### src/rtl/cpu_ctrl_pkg.sv
// Shared types for the CPU pipeline control slice: scoreboard entry layout,
// forwarding-select encoding and the hazard controller FSM states.
package cpu_ctrl_pkg;

  localparam int REG_AW    = 4;
  localparam int OPCODE_W  = 4;
  localparam int REGNUM    = 2 ** REG_AW;

  typedef logic [REG_AW-1:0]   reg_idx_t;
  typedef logic [OPCODE_W-1:0] opcode_t;

  typedef enum logic [1:0] {
    FWD_RF    = 2'b00,
    FWD_EXMEM = 2'b01,
    FWD_MEMWB = 2'b10
  } fwd_sel_e;

  typedef enum logic {
    RUN   = 1'b0,
    MULTI = 1'b1
  } ctrl_state_e;

  // One in-flight instruction as seen by the hazard logic.
  typedef struct packed {
    logic     valid;
    reg_idx_t rd;
    logic     writes;
    logic     is_load;
    logic     is_multi;
    reg_idx_t rs1;
    reg_idx_t rs2;
    logic     uses1;
    logic     uses2;
  } sb_entry_t;

  function automatic logic src_match(input logic uses, input reg_idx_t rs,
                                     input reg_idx_t rd);
    return uses && (rs == rd);
  endfunction

endpackage

### src/rtl/hazard_fwd_unit.sv
// Forwarding select for one EX operand. MEM wins over WB because it holds
// the younger write; a load in MEM has no data yet, so it never forwards.
module hazard_fwd_unit
  import cpu_ctrl_pkg::*;
#(
  parameter int ADDRESSWIDTH = REG_AW
) (
  input  logic                    uses,
  input  logic [ADDRESSWIDTH-1:0] rs,
  input  logic                    mem_valid,
  input  logic                    mem_writes,
  input  logic                    mem_is_load,
  input  logic [ADDRESSWIDTH-1:0] mem_rd,
  input  logic                    wb_valid,
  input  logic                    wb_writes,
  input  logic [ADDRESSWIDTH-1:0] wb_rd,
  output logic [1:0]              sel
);

  fwd_sel_e sel_e;

  always_comb begin
    sel_e = FWD_RF;
    if (uses && mem_valid && mem_writes && !mem_is_load && (mem_rd == rs)) begin
      sel_e = FWD_EXMEM;
    end else if (uses && wb_valid && wb_writes && (wb_rd == rs)) begin
      sel_e = FWD_MEMWB;
    end
  end

  assign sel = sel_e;

endmodule

### src/rtl/pipeline_hazard_controller.sv
// Stall/flush/bubble/forwarding control for the 5-stage pipeline, driven by a
// shadow scoreboard of the EX, MEM and WB instructions.
module pipeline_hazard_controller
  import cpu_ctrl_pkg::*;
#(
  parameter int ADDRESSWIDTH = REG_AW,
  parameter int MULCYCLES    = 4
) (
  input  logic                    clock,
  input  logic                    reset,
  input  logic                    id_valid,
  input  logic [ADDRESSWIDTH-1:0] id_rs1,
  input  logic [ADDRESSWIDTH-1:0] id_rs2,
  input  logic                    id_uses_rs1,
  input  logic                    id_uses_rs2,
  input  logic [ADDRESSWIDTH-1:0] id_rd,
  input  logic                    id_writes_rd,
  input  logic                    id_is_load,
  input  logic                    id_is_multi,
  input  logic                    ex_branch_taken,
  output logic                    stall_fetch,
  output logic                    stall_decode,
  output logic                    flush_decode,
  output logic                    bubble_ex,
  output logic [1:0]              fwd_a,
  output logic [1:0]              fwd_b,
  output logic                    busy
);

  localparam bit MULTI_EN = (MULCYCLES > 1);
  localparam int CW       = (MULCYCLES > 2) ? $clog2(MULCYCLES) : 1;
  localparam logic [CW-1:0] CNT_LOAD = CW'(MULTI_EN ? MULCYCLES - 2 : 0);

  ctrl_state_e   state, state_nxt;
  logic [CW-1:0] cnt, cnt_nxt;
  sb_entry_t     ex_q, mem_q, wb_q;
  sb_entry_t     ex_nxt, mem_nxt, wb_nxt;
  sb_entry_t     id_entry;
  logic          rst_d;
  logic          quiet;

  logic          load_use, multi_start;
  logic          stall_raw, flush_raw, bubble_raw, busy_raw;
  logic [1:0]    fwd_a_raw, fwd_b_raw;
  logic          unused_wb;

  always_comb begin
    id_entry = '{valid:    id_valid,
                 rd:       id_rd,
                 writes:   id_writes_rd,
                 is_load:  id_is_load,
                 is_multi: id_is_multi,
                 rs1:      id_rs1,
                 rs2:      id_rs2,
                 uses1:    id_uses_rs1,
                 uses2:    id_uses_rs2};
  end

  assign load_use = ex_q.valid && ex_q.is_load && ex_q.writes && id_valid &&
                    (src_match(id_uses_rs1, id_rs1, ex_q.rd) ||
                     src_match(id_uses_rs2, id_rs2, ex_q.rd));

  assign multi_start = MULTI_EN && ex_q.valid && ex_q.is_multi;

  // The entry cycle of a multi-cycle op already holds EX, so a MULCYCLES=N op
  // stalls N-1 cycles and the pipeline moves again when the counter hits 0.
  always_comb begin
    stall_raw  = 1'b0;
    flush_raw  = 1'b0;
    bubble_raw = 1'b0;
    busy_raw   = 1'b0;
    case (state)
      RUN: begin
        if (ex_branch_taken) begin
          flush_raw  = 1'b1;
          bubble_raw = 1'b1;
        end else if (multi_start) begin
          stall_raw = 1'b1;
          busy_raw  = 1'b1;
        end else if (load_use) begin
          stall_raw  = 1'b1;
          bubble_raw = 1'b1;
        end
      end
      MULTI: begin
        if (cnt != '0) begin
          stall_raw = 1'b1;
          busy_raw  = 1'b1;
        end
      end
      default: ;
    endcase
  end

  hazard_fwd_unit #(.ADDRESSWIDTH(ADDRESSWIDTH)) u_fwd_a (
    .uses        (ex_q.uses1),
    .rs          (ex_q.rs1),
    .mem_valid   (mem_q.valid),
    .mem_writes  (mem_q.writes),
    .mem_is_load (mem_q.is_load),
    .mem_rd      (mem_q.rd),
    .wb_valid    (wb_q.valid),
    .wb_writes   (wb_q.writes),
    .wb_rd       (wb_q.rd),
    .sel         (fwd_a_raw)
  );

  hazard_fwd_unit #(.ADDRESSWIDTH(ADDRESSWIDTH)) u_fwd_b (
    .uses        (ex_q.uses2),
    .rs          (ex_q.rs2),
    .mem_valid   (mem_q.valid),
    .mem_writes  (mem_q.writes),
    .mem_is_load (mem_q.is_load),
    .mem_rd      (mem_q.rd),
    .wb_valid    (wb_q.valid),
    .wb_writes   (wb_q.writes),
    .wb_rd       (wb_q.rd),
    .sel         (fwd_b_raw)
  );

  // Everything is silent while reset is high and for one cycle after it.
  assign quiet        = reset || rst_d;
  assign stall_fetch  = stall_raw  && !quiet;
  assign stall_decode = stall_raw  && !quiet;
  assign flush_decode = flush_raw  && !quiet;
  assign bubble_ex    = bubble_raw && !quiet;
  assign busy         = busy_raw   && !quiet;
  assign fwd_a        = quiet ? 2'b00 : fwd_a_raw;
  assign fwd_b        = quiet ? 2'b00 : fwd_b_raw;

  always_comb begin
    state_nxt = state;
    cnt_nxt   = cnt;
    ex_nxt    = ex_q;
    mem_nxt   = mem_q;
    wb_nxt    = wb_q;

    if (busy) begin
      mem_nxt = '0;
      wb_nxt  = mem_q;
    end else begin
      ex_nxt  = (id_valid && !bubble_ex) ? id_entry : '0;
      mem_nxt = ex_q;
      wb_nxt  = mem_q;
    end

    case (state)
      RUN: begin
        if (busy) begin
          state_nxt = MULTI;
          cnt_nxt   = CNT_LOAD;
        end
      end
      MULTI: begin
        if (cnt == '0) begin
          state_nxt = RUN;
        end else begin
          cnt_nxt = cnt - CW'(1);
        end
      end
      default: state_nxt = RUN;
    endcase
  end

  always_ff @(posedge clock) begin
    rst_d <= reset;
    if (reset) begin
      state <= RUN;
      cnt   <= '0;
      ex_q  <= '0;
      mem_q <= '0;
      wb_q  <= '0;
    end else begin
      state <= state_nxt;
      cnt   <= cnt_nxt;
      ex_q  <= ex_nxt;
      mem_q <= mem_nxt;
      wb_q  <= wb_nxt;
    end
  end

  // WB only needs valid/writes/rd; the rest of the entry rides along.
  assign unused_wb = ^wb_q;

endmodule

### config.mk
export PLATFORM = ihp-sg13g2
export DESIGN_NAME = pipeline_hazard_controller
export DESIGN_NICKNAME = d
export VERILOG_FILES = /design/src/rtl/cpu_ctrl_pkg.sv /design/src/rtl/hazard_fwd_unit.sv /design/src/rtl/pipeline_hazard_controller.sv
export SDC_FILE = /design/constraint.sdc
export NUM_CORES = 1
export LEC_CHECK = 0
export ABC_AREA = 0
export ABC_CLOCK_PERIOD_IN_PS = 910
export BUFFER_PORTS_ARGS = -buffer_cell sg13g2_buf_2
export CAP_MARGIN = 20
export CORE_UTILIZATION = 52
export CTS_CLUSTER_DIAMETER = 30
export DETAILED_ROUTE_END_ITERATION = 16
export GPL_ROUTABILITY_DRIVEN = 0
export HOLD_SLACK_MARGIN = 0.12
export PLACE_DENSITY = 0.85
export SKIP_LAST_GASP = 1
export SLEW_MARGIN = 20
export SYNTH_ARGS = -nofsm -noshare
export SYNTH_HDL_FRONTEND = slang
export SYNTH_SLANG_ARGS = --single-unit
### constraint.sdc
create_clock -name clock -period 0.91 [get_ports clock]
set_input_delay 0.091 -clock clock [delete_from_list [all_inputs] [get_ports clock]]
set_output_delay 0.091 -clock clock [all_outputs]
set_load 0.02 [all_outputs]
Word level (Yosys, flattened, before mapping)
Index checks and enable logic that the tools add are counted.
{ "classes": {"n_addsub": 1, "n_mul": 0, "div": 0, "n_lt_le_gt_ge": 0, "n_eq_ne": 8, "shift": 0, "muxes": 26, "bitwise": 1, "reduce_logical": 35} }
{ "op_table": {"columns": ["op", "n"], "rows": [
  ["$logic_and 1x1->1", 26],
  ["$eq 4x4->1", 6],
  ["$mux 18", 1],
  ["$mux 2", 8],
  ["$mux 1", 13],
  ["$pmux 1 s2", 3],
  ["$ne 2x2->1 const B", 2],
  ["$pmux 2 s2", 1],
  ["$logic_not 1->1", 3],
  ["$logic_not 2->1", 1],
  ["$logic_or 1x1->1", 2],
  ["$reduce_and 2->1", 1],
  ["$reduce_bool 2->1", 1],
  ["$reduce_or 2->1", 1],
  ["$sub 2x1->2 const B", 1],
  ["$not 1->1", 1]
]} }
{ "word_totals": {"regBits": 35, "latch_bits": 0, "mem_bits_rw": 0, "rom_bits": 0, "inputBits": 21, "elab_cells": 90, "mem_count": 0} }

Logic depth before layout (Yosys ltp)
Gate-level depths: netlist (run 1).
{ "logic_depth": {"ltp_word": 12, "depth_mapped": 7} }

Cells and area by module
A second synthesis (run 1) with hierarchy kept.
{ "hier_totals": {"cells_unflattened": 211, "area_unflattened_um2": 3572.5} }
{ "modules_own_cells": {"columns": ["module", "n_inst", "cells_each", "area_per_inst_um2"], "rows": [
  ["pipeline_hazard_controller", 1, 183, 3198.7],
  ["hazard_fwd_unit", 2, 14, 186.9]
]} }

Worst setup path before layout (run 1)
Ideal clock, no wire load.
{ "synth_timing": {"kind": "register -> output", "from": "register state", "to": "output stall_fetch", "arrival_time_ns": 1.133, "t_required_ns": 0.819, "setup_slack_ns": -0.314, "path_stages_with_launch": 7, "n_path_buf": 2, "cell_sequence": "dfrbpq_1 > or3_1 > nor4_1 > a22oi_1 > buf_4 > o21ai_1 > buf_1"} }
{ "synth_between": {"elab_chain_len": 3} }
{ "synth_rtl": {"columns": ["element", "line_no", "rtl"], "rows": [
  ["start, declared", "pipeline_hazard_controller.sv:34", "ctrl_state_e state, state_nxt;"],
  ["start signal, assigned", "pipeline_hazard_controller.sv:174", "state <= state_nxt;"],
  ["$not 1->1", null, null],
  ["$pmux 1 s2 (*)", "pipeline_hazard_controller.sv:72", "case (state)"],
  ["$logic_and 1x1->1 (*)", null, null],
  ["end, declared", "pipeline_hazard_controller.sv:21", "output logic stall_fetch,"]
]} }
Mark *: on every way between the ends. The rest lies on a longest branch, timed or not.

Worst setup path after layout (run 1)
{ "layout_timing": {"from": "register ex_q[11] in the netlist's numbering", "to": "output stall_decode"} }
{ "layout_between": {"elab_chain_len": 9} }
{ "layout_rtl": {"columns": ["element", "line_no", "rtl"], "rows": [
  ["start, declared", "pipeline_hazard_controller.sv:36", "sb_entry_t ex_q, mem_q, wb_q;"],
  ["start signal, assigned", "pipeline_hazard_controller.sv:176", "ex_q <= ex_nxt;"],
  ["$logic_and 1x1->1 (4 in series)", "pipeline_hazard_controller.sv:59", "assign load_use = ex_q.valid && ex_q.is_load && ex_q.writes && id_valid &&"],
  ["$mux 1", "pipeline_hazard_controller.sv:80", "end else if (load_use) begin"],
  ["$mux 1", "pipeline_hazard_controller.sv:77", "end else if (multi_start) begin"],
  ["$mux 1", "pipeline_hazard_controller.sv:74", "if (ex_branch_taken) begin"],
  ["$pmux 1 s2", "pipeline_hazard_controller.sv:72", null],
  ["$logic_and 1x1->1", "pipeline_hazard_controller.sv:124", "assign stall_decode = stall_raw && !quiet;"],
  ["end, declared", "pipeline_hazard_controller.sv:22", "output logic stall_decode,"]
]} }
No other way between the ends.

==> results.yml, run 1 <==
timing:
  finalCritPeriodShare_pct: 150
  timing.fmax_ghz: 0.730
  finalHoldViolations: 0
  drv_fanout: 0
  fin_ws_ns: -0.459
  skew_ns: 0.0108
  setup_viol: 34
  timing.final.crit_period_ns: 1.37
  slew_headroom_pct: 92.4
  rsz0062_at_grt: "true"
  tns_ns: -9.30
  tightest_slew_ns: 0.189
  drv_slew: 0
logic_synthesis:
  netlist_top_cells_area: "dfrbpq_1, xor2_1, a21o_1, and3_1, nand2_1"
  synth_cells: 208
  synth_commonest_cells: "dfrbpq_1, nand2_1, xor2_1"
  synth_warnings: 1
  yosysUniqueCellTypes: 30
  yosysSeqAreaShare_pct: 48.6
  synth_top_cell_by_area: "dfrbpq_1"
  synth_ff_type: "dfrbpq_1"
  synth_area_sq_mm: 0.00353
  synth.top_cell.area_share_pct: 48.6
  avgSynthCellArea_sq_um: 17.0
  synth.most_common_cell: "dfrbpq_1"
  ys_ff_latch: 35
floorplan:
  n_tap_cell: 0
  io_pins: 30
  die_h_um: 117
  die_area_sq_mm: 0.0138
  start_util_pct: 54.1
  rows: 21
  die_x_um: 117
  core-area_sq_mm: 0.00652
grt:
  grt_pass1_vias: 1809
  antenna_found_initial: 0
  grt_pass1_wl_um: 11200
  overflow: 0
  grt_max_degree: 9
  grt_use_total_pct: 7.37
critical_path:
  rr_worst_depth: 10
  cp_max_fo: 3
  reg2reg_slack_ns: -0.36
  worstPathRequired_ns: 0.82
  cp-end-kind: "output port"
  timing.rr.end: "ex_q[9]"
  crit_path_start_kind: "flip-flop"
  cp_data_arrival_time_ns: 1.28
  r2r-start: "ex_q[11]"
  critical_path_class: "reg2out"
clocking:
  cts_tree: "built"
  cts_sinks: 35
  clk_pin_slew_ns: 0.05
  clockBufferDepth: 2
  ctsHtreeMaxLevel: 3
  cts_root_buf: "buf_4"
  clk_latency_ns: 0.22
  cts_buffers: 9
final_layout:
  final_layout_size_suffix_gt1_share_pct: 21.1
  syn_to_final_growth_pct: 40.8
  fin_nets: 357
  diodes: 0
route:
  ant_nets: 0
  vias: 1816
  via_per_inst: 5.33
  wl_per_cell_um: 21.2
  totalWireLength_um: 7230
  routed-wl-metal4_um: 411
  dr.pass1.iters: 4
  wl_metal2_um: 4040
  drc: 0
  dr.first_iter.drc_count: 66
  wl_metal3_um: 2770
pwr:
  power.share.clock_pct: 24.9
  peakVddDrop_v: 0.00570
  switchingPower_w: 0.000543
  power_density_mw_per_mm2: 645
  power_frac_seq_pct: 67.0
  p_comb_share_pct: 8.1
  p_int_w: 0.00266
  power_w: 0.00320
  switching_share_pct: 17.0
  p_leak_nw: 134
job:
  cap_violations: 0
min_path:
  hold_end: "ex_q[0]"
  hold_class: "in2reg"
  hold_depth: 4
  hold_path_startpoint: "id_uses_rs2"
placement:
  dp_hpwl_um: 5180
  io_buffers: 29
outcome:
  run_status: "complete, but fails checks"
  violations: "negative setup slack"
layout make-up:
class	instances	area, sq um
flip-flops and latches	35	1720
multi-input cells	153	1720
fillers	272	1550
repair buffers	96	1070
tie cells	35	254
clock buffers	11	145
inverters	6	36.3
clock inverters	5	27.2
per-stage QoR:
step                      setup slack [ns]  cell area, sq um  instances  utilization, %  hold WS (ns)
after floorplan                     -0.285              3800        242               -         0.123
after global placement              -0.195              4410        310            67.7         0.260
after detailed placement            -0.205              4410        310            67.7         0.264
after CTS                           -0.399              4870        338            74.8         0.124
after global routing                -0.550              4970        341            76.2         0.135
final                               -0.459              4970        341            76.2         0.141
metal layers:
layer   vias up  global-route usage (%)  part of all wire, %
Metal2      805                    20.9                   56
Metal1      958                       -                    -
Metal4        0                       0                  5.7
Metal5        -                       0                    0
Metal3       53                    10.0                   38
how the worst max path moves through the flow:
| stage | from | to | slack, ns | depth (start not counted) |
|---|---|---|---|---|
| after floorplan | state | stall_fetch | -0.29 | 6 |
| after global placement | ex_q[12] | stall_decode | -0.19 | 6 |
| after detailed placement | ex_q[12] | stall_decode | -0.21 | 6 |
| after CTS | ex_q[11] | stall_decode | -0.40 | 7 |
| after global routing | ex_q[11] | stall_decode | -0.55 | 7 |
| final | ex_q[11] | stall_decode | -0.46 | 7 |
power groups by stage:
| stage | sequential (W) | combinational, W | clock, W |
|---|---|---|---|
| 6_report | 0.00215 | 0.000260 | 0.000796 |
| 5_1_grt | 0.00215 | 0.000286 | 0.000887 |
| 4_1_cts | 0.00214 | 0.000248 | 0.000810 |
| 3_5_place_dp | 0.00217 | 0.000227 | 0 |
| 3_3_place_gp | 0.00217 | 0.000223 | 0 |
| 2_1_floorplan | 0.00217 | 0.000127 | 0 |
layout by cell type (no fill, tap or decap), types with 2 or more instances in the layout:
| cell type | Yosys | final |
|---|---|---|
| and3_1 | 18 | 18 |
| o21ai_1 | 4 | 4 |
| nor2b_1 | 8 | 8 |
| nand3_1 | 3 | 3 |
| xor2_1 | 20 | 20 |
| dlygate4sd3_1 | 0 | 4 |
| tiehi | 1 | 35 |
| xnor2_1 | 4 | 4 |
| nor2_2 | 0 | 2 |
| a21oi_1 | 2 | 2 |
| nor2_1 | 17 | 15 |
| buf_8 | 1 | 11 |
| buf_1 | 6 | 46 |
| and2_1 | 9 | 9 |
| inv_1 | 6 | 9 |
| a21o_1 | 19 | 19 |
| nand2_1 | 21 | 20 |
| dfrbpq_1 | 35 | 33 |
| buf_2 | 4 | 32 |
| buf_4 | 2 | 12 |
| a22oi_1 | 2 | 2 |
| and4_1 | 2 | 2 |
| nor3_1 | 9 | 9 |
| inv_2 | 0 | 2 |
| dfrbpq_2 | 0 | 2 |
| buf_16 | 0 | 2 |
| nor4_2 | 0 | 6 |
critical path: stages, from the launching register on:
cell	delay, ns
dfrbpq_1	0.19
nand4_1	0.12
buf_2	0.12
nor4_2	0.12
a22oi_1	0.11
buf_4	0.10
o21ai_1	0.15
buf_2	0.15
kinds of logic after synthesis:
group | share of synthesized area, %
flops | 48.6
other cells | 0.206
buf+inv | 4.68
compound gates | 9.82
simple gates | 26.8
xor+xnor | 9.88
state kept, by name, summed over array words and instances (netlist names):
name / cells
cnt: 2
wb_q: 6
ex_q: 18
state: 1
rst_d: 1
mem_q: 7
timing repair:
item | 4_1_cts | 5_1_grt
endpoints found under the hold margin | 4 | 1
setup buffers | 11 | 5
hold buffers | 3 | 1
pin swaps | 16 | 7
setup endpoints to repair | 34 | 37
resized for setup | 22 | 10
No activity file was read; power rests on OpenSTA's default activity.
==> run 2: changes to the inputs <==
--- a/config.mk
+++ b/config.mk
@@ -7,7 +7,7 @@
 export LEC_CHECK = 0
 export ABC_AREA = 0
 export ABC_CLOCK_PERIOD_IN_PS = 910
-export BUFFER_PORTS_ARGS = -buffer_cell sg13g2_buf_2
+export BUFFER_PORTS_ARGS = -buffer_cell sg13g2_buf_4
 export CAP_MARGIN = 20
 export CORE_UTILIZATION = 52
 export CTS_CLUSTER_DIAMETER = 30
==> results.yml, run 2 (synthesis gave the netlist of run 1 again) <==
route:
  drc: 0
  dr.first_iter.drc_count: 98
  ant_nets: 0
  totalWireLength_um: 7330
  via_per_inst: 5.29
  dr.pass1.iters: 4
  wl_per_cell_um: 21.6
  vias: 1795
timing:
  drv_fanout: 0
  drv_slew: 0
  slew_headroom_pct: 92.8
  rsz0062_at_grt: "true"
  finalHoldViolations: 0
  skew_ns: 0.00713
  setup_viol: 34
  timing.fmax_ghz: 0.765
  tightest_slew_ns: 0.180
  finalCritPeriodShare_pct: 144
  fin_ws_ns: -0.397
  whs_ns: 0.135
  timing.final.crit_period_ns: 1.31
final_layout:
  final_common_cell: "buf_1"
  diodes: 0
  fin_nets: 355
  multiInputGateArea_sq_mm: 0.00172
  regArea_sq_mm: 0.00173
  layout_common_cells: "buf_1, buf_4, tiehi"
  final_layout_size_suffix_gt1_share_pct: 21.8
  reg_top3: "ex_q x18, mem_q x7, wb_q x6"
  largest_reg_flops: 18
  postLayoutCellArea_sq_mm: 0.00500
  syn_to_final_growth_pct: 41.6
  fill_cells: 283
  regMostFlops: "ex_q"
critical_path:
  cp_data_arrival_time_ns: 1.22
  slowest_delay_ns: 0.18
  crit_path_start_kind: "flip-flop"
  cpMaxStageDelayCell: "dfrbpq_1"
  cp-end-kind: "output port"
  worstPathRequired_ns: 0.82
  cp_max_fo: 3
  path_cells: "nand4_1 -> buf_2 -> nor4_2 -> a22oi_1 -> o21ai_1 -> buf_4"
  critical_path_class: "reg2out"
floorplan:
  io_pins: 30
  rows: 21
  start_util_pct: 54.1
  n_tap_cell: 0
  die_area_sq_mm: 0.0138
  core-area_sq_mm: 0.00652
  die_x_um: 117
  die_h_um: 117
pwr:
  p_leak_nw: 131
  power_density_mw_per_mm2: 642
  peakVddDrop_v: 0.00710
placement:
  place_ws_ns: -0.217
  dp_hpwl_um: 5570
  postPlaceCellArea_sq_mm: 0.00457
  io_buffers: 29
clocking:
  ctsHtreeMaxLevel: 3
  cts_root_buf: "buf_4"
  cts_sinks: 35
  cts_buffers: 9
  clk_pin_slew_ns: 0.04
  clockBufferDepth: 2
  clk_latency_ns: 0.23
  cts_tree: "built"
outcome:
  violations: "negative setup slack"
  run_status: "complete, but fails checks"
grt:
  overflow: 0
  grt_pass1_wl_um: 11700
  antenna_found_initial: 0
  grt_pass1_vias: 1834
  grt_use_total_pct: 7.80
  grt_max_degree: 9
min_path:
  hold_class: "in2reg"
job:
  cap_violations: 0
-- run 2: changes by cell type in the layout (fill, tap and decap cells not counted), sizes merged --
| cell | previous run | this run |
|---|---|---|
| buf | 103 | 100 |
| dlygate4sd3 | 4 | 5 |
-- run 2: final cells by class --
cell class,count,area share [%]
clock buffers,11,2.91
clock inverters,5,0.545
inverters,6,0.654
multi-input cells,153,34.4
flip-flops and latches,35,34.6
tie cells,35,5.09
repair buffers,94,21.8
-- run 2: final timing paths --
path              depth (start not counted)        start  slack, ns          end
setup / recovery                          6     ex_q[11]      -0.40  stall_fetch
hold / removal                            4  id_uses_rs2       0.13      ex_q[0]
setup reg to reg                          8     ex_q[11]      -0.28      ex_q[4]
hold reg to reg                           1    mem_q[17]       0.28     wb_q[17]
-- run 2: stage by stage --
| stage | total power, W | TNS (ns) | utilization [%] | std cells |
|---|---|---|---|---|
| finish | 0.00321 | -8.74 | 76.7 | 339 |
| floorplan | 0.00230 | -0.856 | - | 242 |
| detailed placement | 0.00242 | -5.36 | 70.1 | 310 |
| CTS | 0.00321 | -8.68 | 75.1 | 335 |
| global route | 0.00335 | -11.46 | 76.7 | 339 |
| global placement | 0.00241 | -3.97 | 70.1 | 310 |
-- run 2: routing by layer --
metal / vias up / track usage (%) / wire length (um)
Metal1: 956 / - / -
Metal2: 776 / 21.9 / 4150
Metal3: 63 / 10.8 / 2790
Metal4: 0 / 0 / 393
Metal5: - / 0 / 0
-- run 2: repair_timing --
item / in CTS / in global routing
gates resized for setup: 12 / 10
hold buffers: 2 / 3
endpoints found under the setup margin: 34 / 37
setup buffers: 9 / 2
hold endpoints to repair: 2 / 3
pin swaps: 13 / 12
-- run 2: worst max-delay path: cells and delay by family, from the launching register on --
kind,cells,cell delay (ns)
simple gates,2,0.24
compound gates,2,0.30
buf+inv,2,0.27
flops,1,0.18
-- run 2: where the power goes --
part	internal (W)	switching, W	total [W]
sequential	0.00213	0.0000213	0.00215
combinational	0.000143	0.000130	0.000274
clock	0.000403	0.000379	0.000783
==> run 3: changes to the inputs <==
--- a/config.mk
+++ b/config.mk
@@ -6,15 +6,15 @@
 export NUM_CORES = 1
 export LEC_CHECK = 0
 export ABC_AREA = 0
-export ABC_CLOCK_PERIOD_IN_PS = 910
+export ABC_CLOCK_PERIOD_IN_PS = 1300
 export BUFFER_PORTS_ARGS = -buffer_cell sg13g2_buf_4
 export CAP_MARGIN = 20
-export CORE_UTILIZATION = 52
+export CORE_UTILIZATION = 57
 export CTS_CLUSTER_DIAMETER = 30
 export DETAILED_ROUTE_END_ITERATION = 16
 export GPL_ROUTABILITY_DRIVEN = 0
 export HOLD_SLACK_MARGIN = 0.12
-export PLACE_DENSITY = 0.85
+export PLACE_DENSITY = 0.88
 export SKIP_LAST_GASP = 1
 export SLEW_MARGIN = 20
 export SYNTH_ARGS = -nofsm -noshare
==> constraint.sdc (replaced) <==
create_clock -name clock -period 1.3 [get_ports clock]
set_input_delay 0.13 -clock clock [delete_from_list [all_inputs] [get_ports clock]]
set_output_delay 0.13 -clock clock [all_outputs]
set_load 0.02 [all_outputs]
==> results.yml, run 3 (synthesis gave the netlist of run 1 again) <==
outcome:
  run_status: "complete, but fails checks"
  violations: "negative setup slack"
critical_path:
  cp_num_buf_inv: 2
  cp-end-kind: "output port"
  rr_worst_depth: 8
  path_cells: "nand4_1 -> buf_1 -> nor4_2 -> a22oi_1 -> o21ai_1 -> buf_4"
  cp.depth: 6
  cpMaxStageDelayCell: "dfrbpq_2"
  reg2reg_slack_ns: -0.02
  critPathTopFamily: "compound AO/OA/AOI/OAI gates"
  crit_path_start_kind: "flip-flop"
  slowest_delay_ns: 0.20
  worstPathRequired_ns: 1.17
  r2r-start: "state"
  cp_max_fo: 4
  timing.rr.end: "ex_q[8]"
  cp_data_arrival_time_ns: 1.24
  critical_path_class: "reg2out"
timing:
  finalHoldViolations: 0
  fin_ws_ns: -0.0682
  drv_fanout: 0
  drv_slew: 0
  timing.final.crit_period_ns: 1.37
  finalCritPeriodShare_pct: 105
  slew_headroom_pct: 90.5
  tns_ns: -0.250
  tightest_slew_ns: 0.239
  rsz0062_at_grt: "true"
  setup_viol: 11
  skew_ns: 0.00713
  timing.fmax_ghz: 0.731
final_layout:
  largest_reg_flops: 18
  regMostFlops: "ex_q"
  final_common_cell: "buf_4"
  layout_common_cells: "buf_4, tiehi, dfrbpq_1"
  fin_nets: 325
  fill_cells: 243
  diodes: 0
  instances_no_fill: 307
  reg_top3: "ex_q x18, mem_q x7, wb_q x6"
  regArea_sq_mm: 0.00172
  syn_to_final_growth_pct: 30.7
  final_layout_size_suffix_gt1_share_pct: 19.9
  multiInputGateArea_sq_mm: 0.00170
pwr:
  power_w: 0.00220
  power.share.clock_pct: 24.1
  peakVddDrop_v: 0.00223
  power_density_mw_per_mm2: 478
  p_comb_share_pct: 7.4
  power_frac_seq_pct: 68.5
  switching_share_pct: 16.5
  switchingPower_w: 0.000364
  p_int_w: 0.00184
  p_leak_nw: 113
min_path:
  hold_path_startpoint: "reset"
  hold_end: "rst_d"
  hold_class: "in2reg"
  hold_depth: 2
clocking:
  clk_pin_slew_ns: 0.05
  cts_tree: "built"
  clk_latency_ns: 0.23
  clockBufferDepth: 2
  ctsHtreeMaxLevel: 3
  cts_root_buf: "buf_4"
  cts_sinks: 35
  cts_buffers: 9
route:
  drc: 0
  totalWireLength_um: 7150
  ant_nets: 0
  wl_per_cell_um: 23.3
  via_per_inst: 5.66
  vias: 1738
  dr.pass1.iters: 4
  dr.first_iter.drc_count: 174
floorplan:
  die_area_sq_mm: 0.0129
  rows: 20
  n_tap_cell: 0
  die_h_um: 114
  start_util_pct: 59.6
  die_x_um: 114
  io_pins: 30
  core-area_sq_mm: 0.00591
grt:
  grt_pass1_wl_um: 10800
  grt_pass1_vias: 1691
  overflow: 0
  antenna_found_initial: 0
  grt_use_total_pct: 7.92
  grt_max_degree: 9
job:
  cap_violations: 0
placement:
  dp_cells: 275
  io_buffers: 29
  dp_hpwl_um: 4990
run 3: cell count changes in the layout (fill, tap and decap cells not counted), moves of 3 or more:
cell	delta
buf_8	-6
buf_1	-21
dfrbpq_1	+3
dlygate4sd3_1	-4
dfrbpq_2	-3
run 3: how the worst max path moves through the flow:
| stage | start | to |
|---|---|---|
| 2_1_floorplan | state | stall_fetch |
| 3_3_place_gp | state | ex_q[8] |
| 3_5_place_dp | state | ex_q[0] |
| 4_1_cts | state | stall_decode |
| 5_1_grt | ex_q[17] | stall_decode |
| 6_report | ex_q[17] | stall_fetch |
run 3: metrics by stage:
step	hold WS (ns)	utilization, %	cell area, sq um	setup slack [ns]
2_1_floorplan	0.162	-	3770	0.0369
3_3_place_gp	0.262	70.8	4190	0.0849
3_5_place_dp	0.263	70.8	4190	0.0506
4_1_cts	0.128	74.8	4420	-0.0126
5_1_grt	0.131	77.9	4610	-0.173
6_report	0.141	77.9	4610	-0.0682
run 3: metal layers:
metal	vias to the layer above	global-route usage [%]	routed length, um	share of wire (%)
Metal5	-	0	5	0.070
Metal4	2	0.188	554	7.7
Metal3	87	10.4	2590	36
Metal2	755	22.6	4000	56
Metal1	894	-	-	-
run 3: layout make-up:
class	count	share of cell area (%)
sequential	35	37.4
multi-input combinational	153	36.9
timing repair buffer	64	16.1
tie	35	5.51
clock buffer	9	2.83
inverter	6	0.709
clock inverter	5	0.591
run 3: power by group through the flow:
stage / logic, W / clock network (W) / registers [W]
after detailed placement: 0.000144 / 0 / 0.00152
after global routing: 0.000179 / 0.000590 / 0.00151
after CTS: 0.000150 / 0.000539 / 0.00151
after global placement: 0.000142 / 0 / 0.00152
final: 0.000163 / 0.000530 / 0.00151
after floorplan: 0.0000865 / 0 / 0.00152
run 3: what timing repair did:
action | 4_1_cts | 5_1_grt
resized for setup | 5 | 18
endpoints found under the setup margin | 6 | 31
pin swaps | 4 | 15
hold buffers | 1 | 0
hold endpoints to repair | 1 | 0
setup buffers | 7 | 10
